===== src/rtl/alu_param_core.sv =====
// Parametrised ALU core: collects operands (possibly on different cycles), runs one
// command (multi-cycle for MUL), and returns a registered result with flags.
module alu_param_core #(
    parameter int WIDTH   = 8,
    parameter int TIMEOUT = 16,
    parameter int MUL_LAT = 3
) (
    input  logic               clk,
    input  logic               rst_n,
    input  logic               ce,
    input  logic               mode,
    input  logic [3:0]         cmd,
    input  logic [1:0]         inp_valid,
    input  logic [WIDTH-1:0]   opa,
    input  logic [WIDTH-1:0]   opb,
    input  logic               cin,
    output logic [2*WIDTH-1:0] res,
    output logic               res_valid,
    output logic               cout,
    output logic               oflow,
    output logic               g,
    output logic               l,
    output logic               e,
    output logic               err,
    output logic               busy,
    output logic [1:0]         state_dbg
);
    localparam int LG = $clog2(WIDTH);
    localparam int TW = $clog2(TIMEOUT + 1);
    localparam int CW = $clog2(MUL_LAT + 1);

    typedef enum logic [1:0] {IDLE = 2'd0, WAIT_OP = 2'd1, EXEC = 2'd2} state_t;
    state_t state_q, state_d;

    // Handshake: inp_valid bits qualify opa/opb on ce=1 edges in IDLE/WAIT_OP only; there is
    // no ready. res_valid is a one-cycle qualifier with no back-pressure.
    logic               mode_q, cin_q, have_a_q, err_q, rv_q;
    logic [3:0]         cmd_q;
    logic [WIDTH-1:0]   opa_q, opb_q;
    logic [TW-1:0]      timer_q;
    logic [CW-1:0]      cnt_q;
    logic [2*WIDTH-1:0] res_q;
    logic               cout_q, oflow_q, g_q, l_q, e_q, err_r;

    logic capture, cap_err, take_a, take_b, timer_clr, timer_inc, cnt_clr, cnt_inc;
    logic finish, timeout, is_mul;
    logic [2:0] req;

    // {legal, needs_a, needs_b}
    function automatic logic [2:0] op_req(input logic m, input logic [3:0] c);
        logic [2:0] r;
        r = 3'b000;
        if (m) begin
            case (c)
                4'd0, 4'd1, 4'd2, 4'd3, 4'd8, 4'd9, 4'd10, 4'd11: r = 3'b111;
                4'd4, 4'd5: r = 3'b110;
                4'd6, 4'd7: r = 3'b101;
                default:    r = 3'b000;
            endcase
        end else begin
            case (c)
                4'd0, 4'd1, 4'd2, 4'd3, 4'd4, 4'd5, 4'd12, 4'd13: r = 3'b111;
                4'd6, 4'd8, 4'd9:  r = 3'b110;
                4'd7, 4'd10, 4'd11: r = 3'b101;
                default:            r = 3'b000;
            endcase
        end
        return r;
    endfunction

    assign req    = op_req(mode, cmd);
    assign is_mul = mode_q && (cmd_q == 4'd9) && !err_q;

    always_ff @(posedge clk or negedge rst_n) begin
        if (!rst_n) state_q <= IDLE;
        else        state_q <= state_d;
    end

    always_comb begin
        state_d   = state_q;
        capture   = 1'b0;
        cap_err   = 1'b0;
        take_a    = 1'b0;
        take_b    = 1'b0;
        timer_clr = 1'b0;
        timer_inc = 1'b0;
        cnt_clr   = 1'b0;
        cnt_inc   = 1'b0;
        finish    = 1'b0;
        timeout   = 1'b0;
        case (state_q)
            IDLE: begin
                if (ce && inp_valid != 2'b00) begin
                    capture = 1'b1;
                    take_a  = inp_valid[0];
                    take_b  = inp_valid[1];
                    cnt_clr = 1'b1;
                    state_d = EXEC;
                    if (!req[2]) begin
                        cap_err = 1'b1;
                    end else if (req[1] && req[0]) begin
                        if (inp_valid != 2'b11) begin
                            state_d   = WAIT_OP;
                            timer_clr = 1'b1;
                        end
                    end else begin
                        cap_err = !((req[1] && inp_valid[0]) || (req[0] && inp_valid[1]));
                    end
                end
            end
            WAIT_OP: begin
                if (ce) begin
                    timer_inc = 1'b1;
                    take_a    = inp_valid[0];
                    take_b    = inp_valid[1];
                    if (have_a_q ? inp_valid[1] : inp_valid[0]) begin
                        state_d = EXEC;
                        cnt_clr = 1'b1;
                    end else if (timer_q == TW'(TIMEOUT - 1)) begin
                        finish  = 1'b1;
                        timeout = 1'b1;
                        state_d = IDLE;
                    end
                end
            end
            EXEC: begin
                if (ce) begin
                    if (!is_mul || cnt_q == CW'(MUL_LAT - 1)) begin
                        finish  = 1'b1;
                        state_d = IDLE;
                    end else begin
                        cnt_inc = 1'b1;
                    end
                end
            end
            default: state_d = IDLE;
        endcase
    end

    // Datapath operates on the latched operands; MUL is a multicycle path of MUL_LAT edges.
    logic [WIDTH:0]     a_x, b_x, cin_x, one_x;
    logic [WIDTH:0]     add_w, addc_w, sub_w, subc_w, inca_w, deca_w, incb_w, decb_w;
    logic [WIDTH-1:0]   sadd_w, ssub_w, rol_w, ror_w, lres;
    logic [2*WIDTH-1:0] prod_w, rotl_w, rotr_w, r_res;
    logic               r_cout, r_oflow, r_g, r_l, r_e, r_err, rot_bad;

    assign a_x    = {1'b0, opa_q};
    assign b_x    = {1'b0, opb_q};
    assign cin_x  = {{WIDTH{1'b0}}, cin_q};
    assign one_x  = {{WIDTH{1'b0}}, 1'b1};
    assign add_w  = a_x + b_x;
    assign addc_w = a_x + b_x + cin_x;
    assign sub_w  = a_x - b_x;
    assign subc_w = a_x - b_x - cin_x;
    assign inca_w = a_x + one_x;
    assign deca_w = a_x - one_x;
    assign incb_w = b_x + one_x;
    assign decb_w = b_x - one_x;
    assign sadd_w = opa_q + opb_q;
    assign ssub_w = opa_q - opb_q;
    assign prod_w = {{WIDTH{1'b0}}, opa_q} * {{WIDTH{1'b0}}, opb_q};
    assign rotl_w = {opa_q, opa_q} << opb_q[LG-1:0];
    assign rotr_w = {opa_q, opa_q} >> opb_q[LG-1:0];
    assign rol_w  = rotl_w[2*WIDTH-1:WIDTH];
    assign ror_w  = rotr_w[WIDTH-1:0];
    assign rot_bad = |opb_q[WIDTH-1:LG];

    always_comb begin
        r_res   = '0;
        r_cout  = 1'b0;
        r_oflow = 1'b0;
        r_g     = 1'b0;
        r_l     = 1'b0;
        r_e     = 1'b0;
        r_err   = 1'b0;
        lres    = '0;
        if (err_q || timeout) begin
            r_err = 1'b1;
        end else if (mode_q) begin
            case (cmd_q)
                4'd0:  begin r_res = {{(WIDTH-1){1'b0}}, add_w};  r_cout = add_w[WIDTH];  end
                4'd1:  begin r_res = {{WIDTH{1'b0}}, sub_w[WIDTH-1:0]};  r_cout = sub_w[WIDTH];  end
                4'd2:  begin r_res = {{(WIDTH-1){1'b0}}, addc_w}; r_cout = addc_w[WIDTH]; end
                4'd3:  begin r_res = {{WIDTH{1'b0}}, subc_w[WIDTH-1:0]}; r_cout = subc_w[WIDTH]; end
                4'd4:  begin r_res = {{(WIDTH-1){1'b0}}, inca_w}; r_cout = inca_w[WIDTH]; end
                4'd5:  begin r_res = {{WIDTH{1'b0}}, deca_w[WIDTH-1:0]}; r_cout = deca_w[WIDTH]; end
                4'd6:  begin r_res = {{(WIDTH-1){1'b0}}, incb_w}; r_cout = incb_w[WIDTH]; end
                4'd7:  begin r_res = {{WIDTH{1'b0}}, decb_w[WIDTH-1:0]}; r_cout = decb_w[WIDTH]; end
                4'd8:  begin r_g = opa_q > opb_q; r_l = opa_q < opb_q; r_e = opa_q == opb_q; end
                4'd9:  r_res = prod_w;
                4'd10: begin
                    r_res   = {{WIDTH{1'b0}}, sadd_w};
                    r_oflow = (opa_q[WIDTH-1] == opb_q[WIDTH-1]) && (sadd_w[WIDTH-1] != opa_q[WIDTH-1]);
                end
                4'd11: begin
                    r_res   = {{WIDTH{1'b0}}, ssub_w};
                    r_oflow = (opa_q[WIDTH-1] != opb_q[WIDTH-1]) && (ssub_w[WIDTH-1] != opa_q[WIDTH-1]);
                end
                default: r_err = 1'b1;
            endcase
        end else begin
            case (cmd_q)
                4'd0:  lres = opa_q & opb_q;
                4'd1:  lres = ~(opa_q & opb_q);
                4'd2:  lres = opa_q | opb_q;
                4'd3:  lres = ~(opa_q | opb_q);
                4'd4:  lres = opa_q ^ opb_q;
                4'd5:  lres = ~(opa_q ^ opb_q);
                4'd6:  lres = ~opa_q;
                4'd7:  lres = ~opb_q;
                4'd8:  lres = opa_q >> 1;
                4'd9:  lres = opa_q << 1;
                4'd10: lres = opb_q >> 1;
                4'd11: lres = opb_q << 1;
                4'd12: if (rot_bad) r_err = 1'b1; else lres = rol_w;
                4'd13: if (rot_bad) r_err = 1'b1; else lres = ror_w;
                default: r_err = 1'b1;
            endcase
            r_res = {{WIDTH{1'b0}}, lres};
        end
    end

    always_ff @(posedge clk or negedge rst_n) begin
        if (!rst_n) begin
            mode_q <= 1'b0; cmd_q <= '0; cin_q <= 1'b0; have_a_q <= 1'b0; err_q <= 1'b0;
            opa_q <= '0; opb_q <= '0; timer_q <= '0; cnt_q <= '0; rv_q <= 1'b0;
            res_q <= '0; cout_q <= 1'b0; oflow_q <= 1'b0;
            g_q <= 1'b0; l_q <= 1'b0; e_q <= 1'b0; err_r <= 1'b0;
        end else begin
            if (capture) begin
                mode_q   <= mode;
                cmd_q    <= cmd;
                cin_q    <= cin;
                have_a_q <= inp_valid[0];
                err_q    <= cap_err;
            end
            if (take_a) opa_q <= opa;
            if (take_b) opb_q <= opb;
            if (timer_clr)      timer_q <= '0;
            else if (timer_inc) timer_q <= timer_q + TW'(1);
            if (cnt_clr)      cnt_q <= '0;
            else if (cnt_inc) cnt_q <= cnt_q + CW'(1);
            rv_q <= finish;
            if (finish) begin
                res_q <= r_res; cout_q <= r_cout; oflow_q <= r_oflow;
                g_q <= r_g; l_q <= r_l; e_q <= r_e; err_r <= r_err;
            end
        end
    end

    assign res       = res_q;
    assign res_valid = rv_q & ce;
    assign cout      = cout_q;
    assign oflow     = oflow_q;
    assign g         = g_q;
    assign l         = l_q;
    assign e         = e_q;
    assign err       = err_r;
    assign busy      = (state_q == EXEC);
    assign state_dbg = state_q;
endmodule


===== config.mk =====
export PLATFORM = asap7
export DESIGN_NAME = alu_param_core
export DESIGN_NICKNAME = d
export VERILOG_FILES = /design/src/rtl/alu_param_core.sv
export SDC_FILE = /design/constraint.sdc
export NUM_CORES = 1
export LEC_CHECK = 0
export ABC_AREA = 0
export CORE_ASPECT_RATIO = 1.1
export CORE_MARGIN = 1.5
export CORE_UTILIZATION = 45
export CORNER = BC
export DETAILED_ROUTE_END_ITERATION = 10
export DONT_BUFFER_PORTS = 1
export PLACE_DENSITY = 0.63
export SLEW_MARGIN = 5
export SYNTH_ARGS = -nofsm -noshare
export SYNTH_HDL_FRONTEND = slang
export SYNTH_SLANG_ARGS = --single-unit

===== constraint.sdc =====
# times in ps, capacitances in fF
create_clock -name clk -period 750 [get_ports clk]
set_input_delay 150 -clock clk [delete_from_list [all_inputs] [get_ports clk]]
set_output_delay 150 -clock clk [all_outputs]
set_load 1 [all_outputs]

==> results of run 1 <==
## cell type report
type | instances | area, um^2
clock inverter | 3 | 0.539
multi-input combinational | 773 | 88.4
timing repair buffer | 17 | 1.55
clock buffer | 5 | 0.510
tie | 56 | 2.45
fill | 1443 | 142
tap | 126 | 3.67
sequential | 56 | 21.2
inverter | 123 | 5.41
## cells by family (layout without fill, tap and decap cells)
group / after synthesis / after routing / share of synthesized area
simple gates: 343 / 343 / 0.257
compound gates: 278 / 278 / 0.264
buf+inv: 207 / 148 / 0.0962
xor+xnor: 89 / 89 / 0.118
fa+ha+maj: 63 / 63 / 0.0904
flops: 56 / 56 / 0.175
other cells: 1 / 56 / 0.000361
## routing by layer
metal | part of all wire | vias to the layer above | global-route usage
M7 | 0 | - | 0
M6 | 0 | 0 | 0
M5 | 0.033 | 0 | 0.0224
M4 | 0.14 | 86 | 0.0303
M3 | 0.48 | 851 | 0.204
M2 | 0.35 | 5506 | 0.246
M1 | - | 3476 | -
## flip-flops by register name, summed over array words and instances, names as in the netlist
register / count
cin_q: 1
cmd_q: 4
cnt_q: 2
cout: 1
e: 1
err: 1
err_q: 1
g: 1
have_a_q: 1
l: 1
mode_q: 1
oflow: 1
opa_q: 8
opb_q: 8
res: 16
rv_q: 1
state_dbg: 2
timer_q: 5
## worst max path at each step
stage | cells past startpoint | end | from | slack, ps
after CTS | 16 | res[14] | opa_q[5] | 186
after detailed placement | 16 | res[14] | opa_q[5] | 191
final | 16 | res[14] | opa_q[5] | 185
after global placement | 16 | res[14] | opa_q[5] | 197
after global routing | 16 | res[14] | opa_q[5] | 162
after floorplan | 22 | res[7] | opb_q[2] | 181
## metrics by stage
stage | hold WS (ps) | setup slack, ps | instance area, um^2 | utilization
finish | 39.1 | 185 | 124 | 0.466
global route | 40.6 | 162 | 124 | 0.466
CTS | 39.2 | 186 | 124 | 0.466
detailed placement | 39.0 | 191 | 123 | 0.462
global placement | 38.7 | 197 | 123 | 0.462
floorplan | 37.2 | 181 | 124 | -
## cell usage after synthesis, types with 12 or more instances
library cell,count,area [um^2]
FAx1,37,7.55
OAI21x1,12,1.40
AO21x1,79,6.91
AO32x1,33,3.85
DFFASRHQNx1,56,21.2
XNOR2x2,64,10.3
OR3x1,43,3.76
XOR2x2,25,4.01
AND3x1,42,3.67
OR4x1,31,3.16
MAJx2,26,3.41
AND2x2,46,4.02
BUFx2,79,5.76
AO221x1,24,3.50
OR2x2,31,2.71
OA211x2,43,5.02
NAND2x1,43,3.76
OA21x2,37,3.78
NOR2x1,86,7.52
INVx1,121,5.29
==> results.toml, run 1 <==
[worst_setup_path]
critical_path_class = "flop to flop"
cp_top_family = "adder cells"
reg2reg_depth = 16
rr_startpoint = "opa_q[5]"
worstPathRequired_ps = 795
slowest_delay_ps = 106
critPathMostFrequentCell = "FAx1"
path_buf_inv = 2
reg2reg_slack_ps = 185
worstPathCellList = "NOR2x1 -> XNOR2x2 -> XNOR2x2 -> FAx1 -> INVx1 -> FAx1 -> INVx1 -> FAx1 -> OA22x2 -> OA221x2 -> OR2x2 -> OR4x1 -> AND5x1 -> MAJx2 -> AND3x1 -> OR4x1"
startpoint_type = "flop"
r2r-end = "res[14]"
crit_arrival_ps = 611
crit_path_top_delay_cell = "DFFASRHQNx1"
critPathMaxFanout = 24
endpoint_kind = "flop"

[clocking]
ctsRootBufferMaster = "BUFx4"
postCtsSetupRepairBufs = 0
cts_sinks = 56
h-tree-depth = 2
cts_tree = "built"
insertion_delay_ps = 51
cts_hold_buf = 0
path_clk_slew_ps = 28
cts_buffers = 5
cts_buffer_depth = 2
post_cts_resized = 0

[sta]
tightest_slew_ps = 176
slew_violations = 0
tns_ps = 0
setup_viol = 0
fmax_ghz = 1.77
post-route-period-util = 0.754
hold_violations = 0
max-slew-margin-rel = 0.450
fin_skew_ps = 6.42
post-route-min-period_ps = 565
rsz0062_at_grt = "false"

[synth]
ys.flop_type = "DFFASRHQNx1"
avgSynthCellArea_um2 = 0.117
ys_types = 41
synthArstFlopShare = 1.00
ys_warn_count = 1
ys_ff_latch = 56
syn_inst = 1037
syn_area_um2 = 121
yosysSeqAreaShare = 0.175

[routing]
drtIter0Drc = 298
drt-wirelength-per-cell_um = 2.85
wirelength_um = 3310
wl_m4_um = 449
drc = 0
drt-vias-per-instance = 8.56
antenna_left = 0
vias = 9919
m3_length_um = 1580
drtPass1Iterations = 4
m2_length_um = 1170

[worst_hold_path]
hp-start = "err"
min_path_cells = 1
hold_class = "flop to flop"
min_delay_worst_endpoint = "err"

[global_route]
grt_pass1_vias = 8480
grt_pass1_wl_um = 4910
grt_overflow_total = 0
track_usage = 0.103
grt_max_degree = 57

[floorplan]
die_width_um = 18.7
fp.dieH_um = 20.2
start_util = 0.457
die_area_um2 = 377
design.core.area_um2 = 265
pin_count = 53
rows = 63

[run]
timing.max_cap.violations = 0

[layout]
stdcell_count = 1159
insertedDiodeCount = 0
drive_gt1_frac = 0.306
layout.nets = 1096
mostFrequentLayoutCells = "121 x INVx1, 86 x NOR2x1, 79 x AO21x1"
final_common_cell = "INVx1"
syn_to_final_growth_pct = 1.99

[place]
placedCellCount = 1151
io_buffers = 0
gp_congestion = 0.609
dpl.hpwl_um = 2440

[outcome]
status = "finished, final reports clean"
Power of run 1 is left out: the tool's default activity adds up to more than one toggle a clock period on the data nets, which glitch-free logic cannot reach.
==> inputs of run 2 (changes only) <==
--- a/config.mk
+++ b/config.mk
@@ -12,7 +12,7 @@
 export CORNER = BC
 export DETAILED_ROUTE_END_ITERATION = 10
 export DONT_BUFFER_PORTS = 1
-export PLACE_DENSITY = 0.63
+export PLACE_DENSITY = 0.65
 export SLEW_MARGIN = 5
 export SYNTH_ARGS = -nofsm -noshare
 export SYNTH_HDL_FRONTEND = slang
==> constraint.sdc (replaced) <==
# times in ps, capacitances in fF
create_clock -name clk -period 490 [get_ports clk]
set_input_delay 98 -clock clk [delete_from_list [all_inputs] [get_ports clk]]
set_output_delay 98 -clock clk [all_outputs]
set_load 1 [all_outputs]
==> run 2 against run 1 <==
  * Sequential share of layout area decreased by 0.70 points
  * Critical path type unchanged
  * Critical endpoint is now res[7]
  * Count of clock-buffer cells in the layout unchanged
  * Register-to-register slack got worse by 180 ps
  * Die area unchanged
  * Highest routed layer is now M6
  * Global-route usage about the same
  * Maximum frequency increased by 16%
  * Sequential cell count unchanged
==> results.toml, run 2 (synthesis results as in run 1) <==
[clocking]
cts_sinks = 56
cts_hold_buf = 0
h-tree-depth = 2
cts_buffer_depth = 2
path_clk_slew_ps = 29
cts_buffers = 5
insertion_delay_ps = 49
ctsRootBufferMaster = "BUFx4"
cts_tree = "built"

[worst_setup_path]
rr_startpoint = "opa_q[0]"
reg2reg_depth = 21
crit_path_start = "opa_q[0]"
startpoint_type = "flop"
endpoint_kind = "flop"
r2r-end = "res[7]"
crit_end = "res[7]"
reg2reg_slack_ps = 5
critPathMaxFanout = 16
worstPathRequired_ps = 536
critical_path_class = "flop to flop"
crit_arrival_ps = 531

[place]
placedCellCount = 1187
dpl.hpwl_um = 2540
gp_congestion = 0.621
io_buffers = 0
dpl_cell_area_um2 = 127

[sta]
post-route-min-period_ps = 485
tightest_slew_ps = 136
setup_viol = 0
max-slew-margin-rel = 0.575
hold_violations = 0
slew_violations = 0
rsz0062_at_grt = "true"
fin_skew_ps = 4.67
fmax_ghz = 2.06
post-route-period-util = 0.990
tns_ps = 0

[routing]
drt-wirelength-per-cell_um = 2.74
antenna_left = 0
vias = 10100
drc = 0
wirelength_um = 3320
drtPass1Iterations = 4
drt-vias-per-instance = 8.32
drtIter0Drc = 334

[floorplan]
die_area_um2 = 377
design.core.area_um2 = 265
rows = 63
start_util = 0.457
die_width_um = 18.7
fp.dieH_um = 20.2
pin_count = 53

[global_route]
grt_pass1_vias = 8603
grt_overflow_total = 0
top_usage_layer = "M2"
grtUsagem3 = 0.213
m2_usage = 0.245
grt_use_m4 = 0.0298
grt_pass1_wl_um = 4950
grt_max_degree = 57
track_usage = 0.103

[layout]
syn_to_final_growth_pct = 6.31
mostFrequentLayoutCells = "121 x INVx1, 85 x NOR2x1, 79 x AO21x1"
drive_gt1_frac = 0.340
final_cell_area_um2 = 129
largest_reg_flops = 16
stdcell_count = 1211
fin_util = 0.486
final_common_cell = "INVx1"
layout.nets = 1148
insertedDiodeCount = 0

[outcome]
status = "finished, final reports clean"

[run]
timing.max_cap.violations = 0

[worst_hold_path]
hold_class = "primary input to async pin"
-- run 2: cell types whose count changed in the layout (fill, tap and decap cells not counted), sizes merged --
| cell | before | now |
|---|---|---|
| BUF | 22 | 74 |
-- run 2: worst min path at each step --
stage,to,slack (ps),cells past startpoint
6_report,timer_q[0],27,0
2_1_floorplan,err,37,1
3_3_place_gp,err,39,1
3_5_place_dp,err,39,1
4_1_cts,timer_q[1],28,0
5_1_grt,timer_q[0],26,0
-- run 2: final cells by class --
type,count,area [um^2]
fill,1456,136
multi-input combinational,773,88.4
sequential,56,21.2
timing repair buffer,69,6.74
inverter,123,5.41
tap,126,3.67
tie,56,2.45
clock inverter,3,0.525
clock buffer,5,0.510
-- run 2: stage by stage --
| step | hold slack, ps | worst slack (ps) |
|---|---|---|
| after floorplan | 37.2 | -39.2 |
| after global placement | 38.7 | 5.98 |
| after detailed placement | 38.9 | 4.16 |
| after CTS | 27.6 | 0.186 |
| after global routing | 25.8 | -6.22 |
| final | 26.6 | 4.70 |
-- run 2: layer usage --
layer	routed length (um)	vias to the layer above
M3	1650	841
M7	0	-
M2	1150	5571
M1	-	3581
M6	1	0
M5	60	4
M4	455	73
-- run 2: what timing repair did --
item | 4_1_cts | 5_1_grt
setup endpoints to repair | 0 | 4
resized for setup | 0 | 0
setup buffers | 0 | 16
-- run 2: critical path, stage by stage (launching register included) --
cell and delay, ps:
DFFASRHQNx1 46, BUFx3 22, BUFx3 26, NOR2x1 17, FAx1 21, FAx1 20, INVx1 13, FAx1 21
INVx1 14, FAx1 25, FAx1 20, INVx1 14, FAx1 15, INVx1 17, FAx1 47, INVx1 14
AO32x1 23, OR3x1 21, AO221x1 22, OR3x1 19, OR3x1 20, AO22x2 18
Power of run 2 is left out for the same reason.
==> inputs of run 3 (changes only) <==
--- a/config.mk
+++ b/config.mk
@@ -8,11 +8,11 @@
 export ABC_AREA = 0
 export CORE_ASPECT_RATIO = 1.1
 export CORE_MARGIN = 1.5
-export CORE_UTILIZATION = 45
+export CORE_UTILIZATION = 30
 export CORNER = BC
 export DETAILED_ROUTE_END_ITERATION = 10
 export DONT_BUFFER_PORTS = 1
-export PLACE_DENSITY = 0.65
+export PLACE_DENSITY = 0.49
 export SLEW_MARGIN = 5
 export SYNTH_ARGS = -nofsm -noshare
 export SYNTH_HDL_FRONTEND = slang
==> run 3 against run 2 <==
  * Core utilization is 16 points lower
  * Cell area grew 1.4%
  * Die area rose by 42%
  * Cell count increased by 3.2%
  * Largest cell class unchanged
  * Non-clock buffer count rose by 11
  * Setup slack gained 2.0 ps
  * Register-to-register slack better by 2 ps
  * Count of clock-buffer cells in the layout stayed put
  * Maximum frequency grew 0.41%
  * Sequential share of layout area shrank 0.22 points
  * Routed wire length is 11% higher
==> results.toml, run 3 (synthesis results as in run 1) <==
[outcome]
status = "finished, final reports clean"

[sta]
post-route-min-period_ps = 483
max-slew-margin-rel = 0.573
tns_ps = 0
slew_violations = 0
fin_skew_ps = 4.03
fmax_ghz = 2.07
tightest_slew_ps = 137
rsz0062_at_grt = "true"
setup_ws_ps = 6.70
post-route-period-util = 0.986
setup_viol = 0
hold_violations = 0

[place]
gp_congestion = 0.600
dpl.hpwl_um = 2840
io_buffers = 0
pre_cts_slack_ps = -6.22

[routing]
drtPass1Iterations = 6
vias = 10200
drt-vias-per-instance = 8.15
drtIter0Drc = 224
drt-wirelength-per-cell_um = 2.95
antenna_left = 0
drc = 0
wirelength_um = 3690

[clocking]
h-tree-depth = 2
cts_hold_buf = 0
cts_sinks = 56
cts_buffers = 5
cts_buffer_depth = 2
path_clk_slew_ps = 27
ctsRootBufferMaster = "BUFx4"
insertion_delay_ps = 51
cts_tree = "built"

[worst_setup_path]
crit_path_start = "opa_q[0]"
endpoint_kind = "flop"
worstPathRequired_ps = 538
critPathMaxFanout = 10
rr_startpoint = "opa_q[0]"
reg2reg_depth = 20
crit_end = "res[7]"
critical_path_class = "flop to flop"
r2r-end = "res[7]"
crit_arrival_ps = 531
reg2reg_slack_ps = 7
startpoint_type = "flop"

[floorplan]
pin_count = 53
start_util = 0.305
die_width_um = 22.2
fp.dieH_um = 24.1
design.core.area_um2 = 397
rows = 77
die_area_um2 = 534

[worst_hold_path]
hold_class = "primary input to async pin"

[layout]
insertedDiodeCount = 0
final_common_cell = "INVx1"
largest_reg_flops = 16
syn_to_final_growth_pct = 7.78
drive_gt1_frac = 0.350
fin_util = 0.329
layout.nets = 1159
mostFrequentLayoutCells = "119 x INVx1, 83 x NOR2x1, 79 x AO21x1"

[global_route]
grt_max_degree = 57
track_usage = 0.0814
grt_overflow_total = 0
grt_pass1_vias = 8690
grt_pass1_wl_um = 5360

[run]
timing.max_cap.violations = 0
## run 3: changes by cell type in the layout (fill, tap and decap cells not counted), moves of 2 or more
cell    change
NOR2x2      +2
NOR2x1      -2
INVx1       -2
BUFx3      +13
INVx2       +2
BUFx6f      -3
## run 3: what timing repair did
action,4_1_cts,5_1_grt
setup buffers,3,13
cloned,0,0
hold endpoints to repair,0,0
pin swaps,3,16
endpoints found under the setup margin,3,4
resized for setup,0,7
## run 3: per-stage QoR
step	cell area [um^2]	instances	hold slack [ps]
final	131	1250	26.4
after global placement	128	1226	39.2
after floorplan	125	1092	37.2
after global routing	131	1250	21.7
after CTS	129	1237	23.9
after detailed placement	128	1226	38.9
## run 3: cell type report
class / instances / area [um^2]
fill: 1966 / 267
multi-input combinational: 773 / 88.5
sequential: 56 / 21.2
timing repair buffer: 80 / 7.55
inverter: 123 / 5.44
tap: 154 / 4.49
tie: 56 / 2.45
clock inverter: 3 / 0.525
clock buffer: 5 / 0.510
## run 3: worst min path at each step
| stage | to | slack, ps | from |
|---|---|---|---|
| 3_5_place_dp | err | 39 | err |
| 2_1_floorplan | err | 37 | err |
| 3_3_place_gp | e | 39 | e |
| 5_1_grt | timer_q[1] | 22 | rst_n |
| 4_1_cts | timer_q[1] | 24 | rst_n |
| 6_report | timer_q[1] | 26 | rst_n |
## run 3: layer usage
metal	up-vias	track usage	routed length, um
M3	715	0.159	1770
M5	0	0.0162	91
M7	-	0	0
M6	0	0	0
M1	3604	-	-
M4	78	0.0250	413
M2	5788	0.197	1410
## run 3: worst max-delay path: stages (launching register included)
cell and delay (ps):
DFFASRHQNx1 49, BUFx4f 22, NOR2x1 15, XNOR2x2 27
XOR2x2 26, XOR2x2 26, FAx1 27, INVx1 12
FAx1 19, INVx1 12, FAx1 23, INVx1 15
FAx1 23, XOR2x2 30, XNOR2x2 26, AO32x1 22
OR3x1 21, AO221x1 23, OR3x1 19, OR3x1 20
AO22x2 18
Power of run 3 is left out for the same reason.
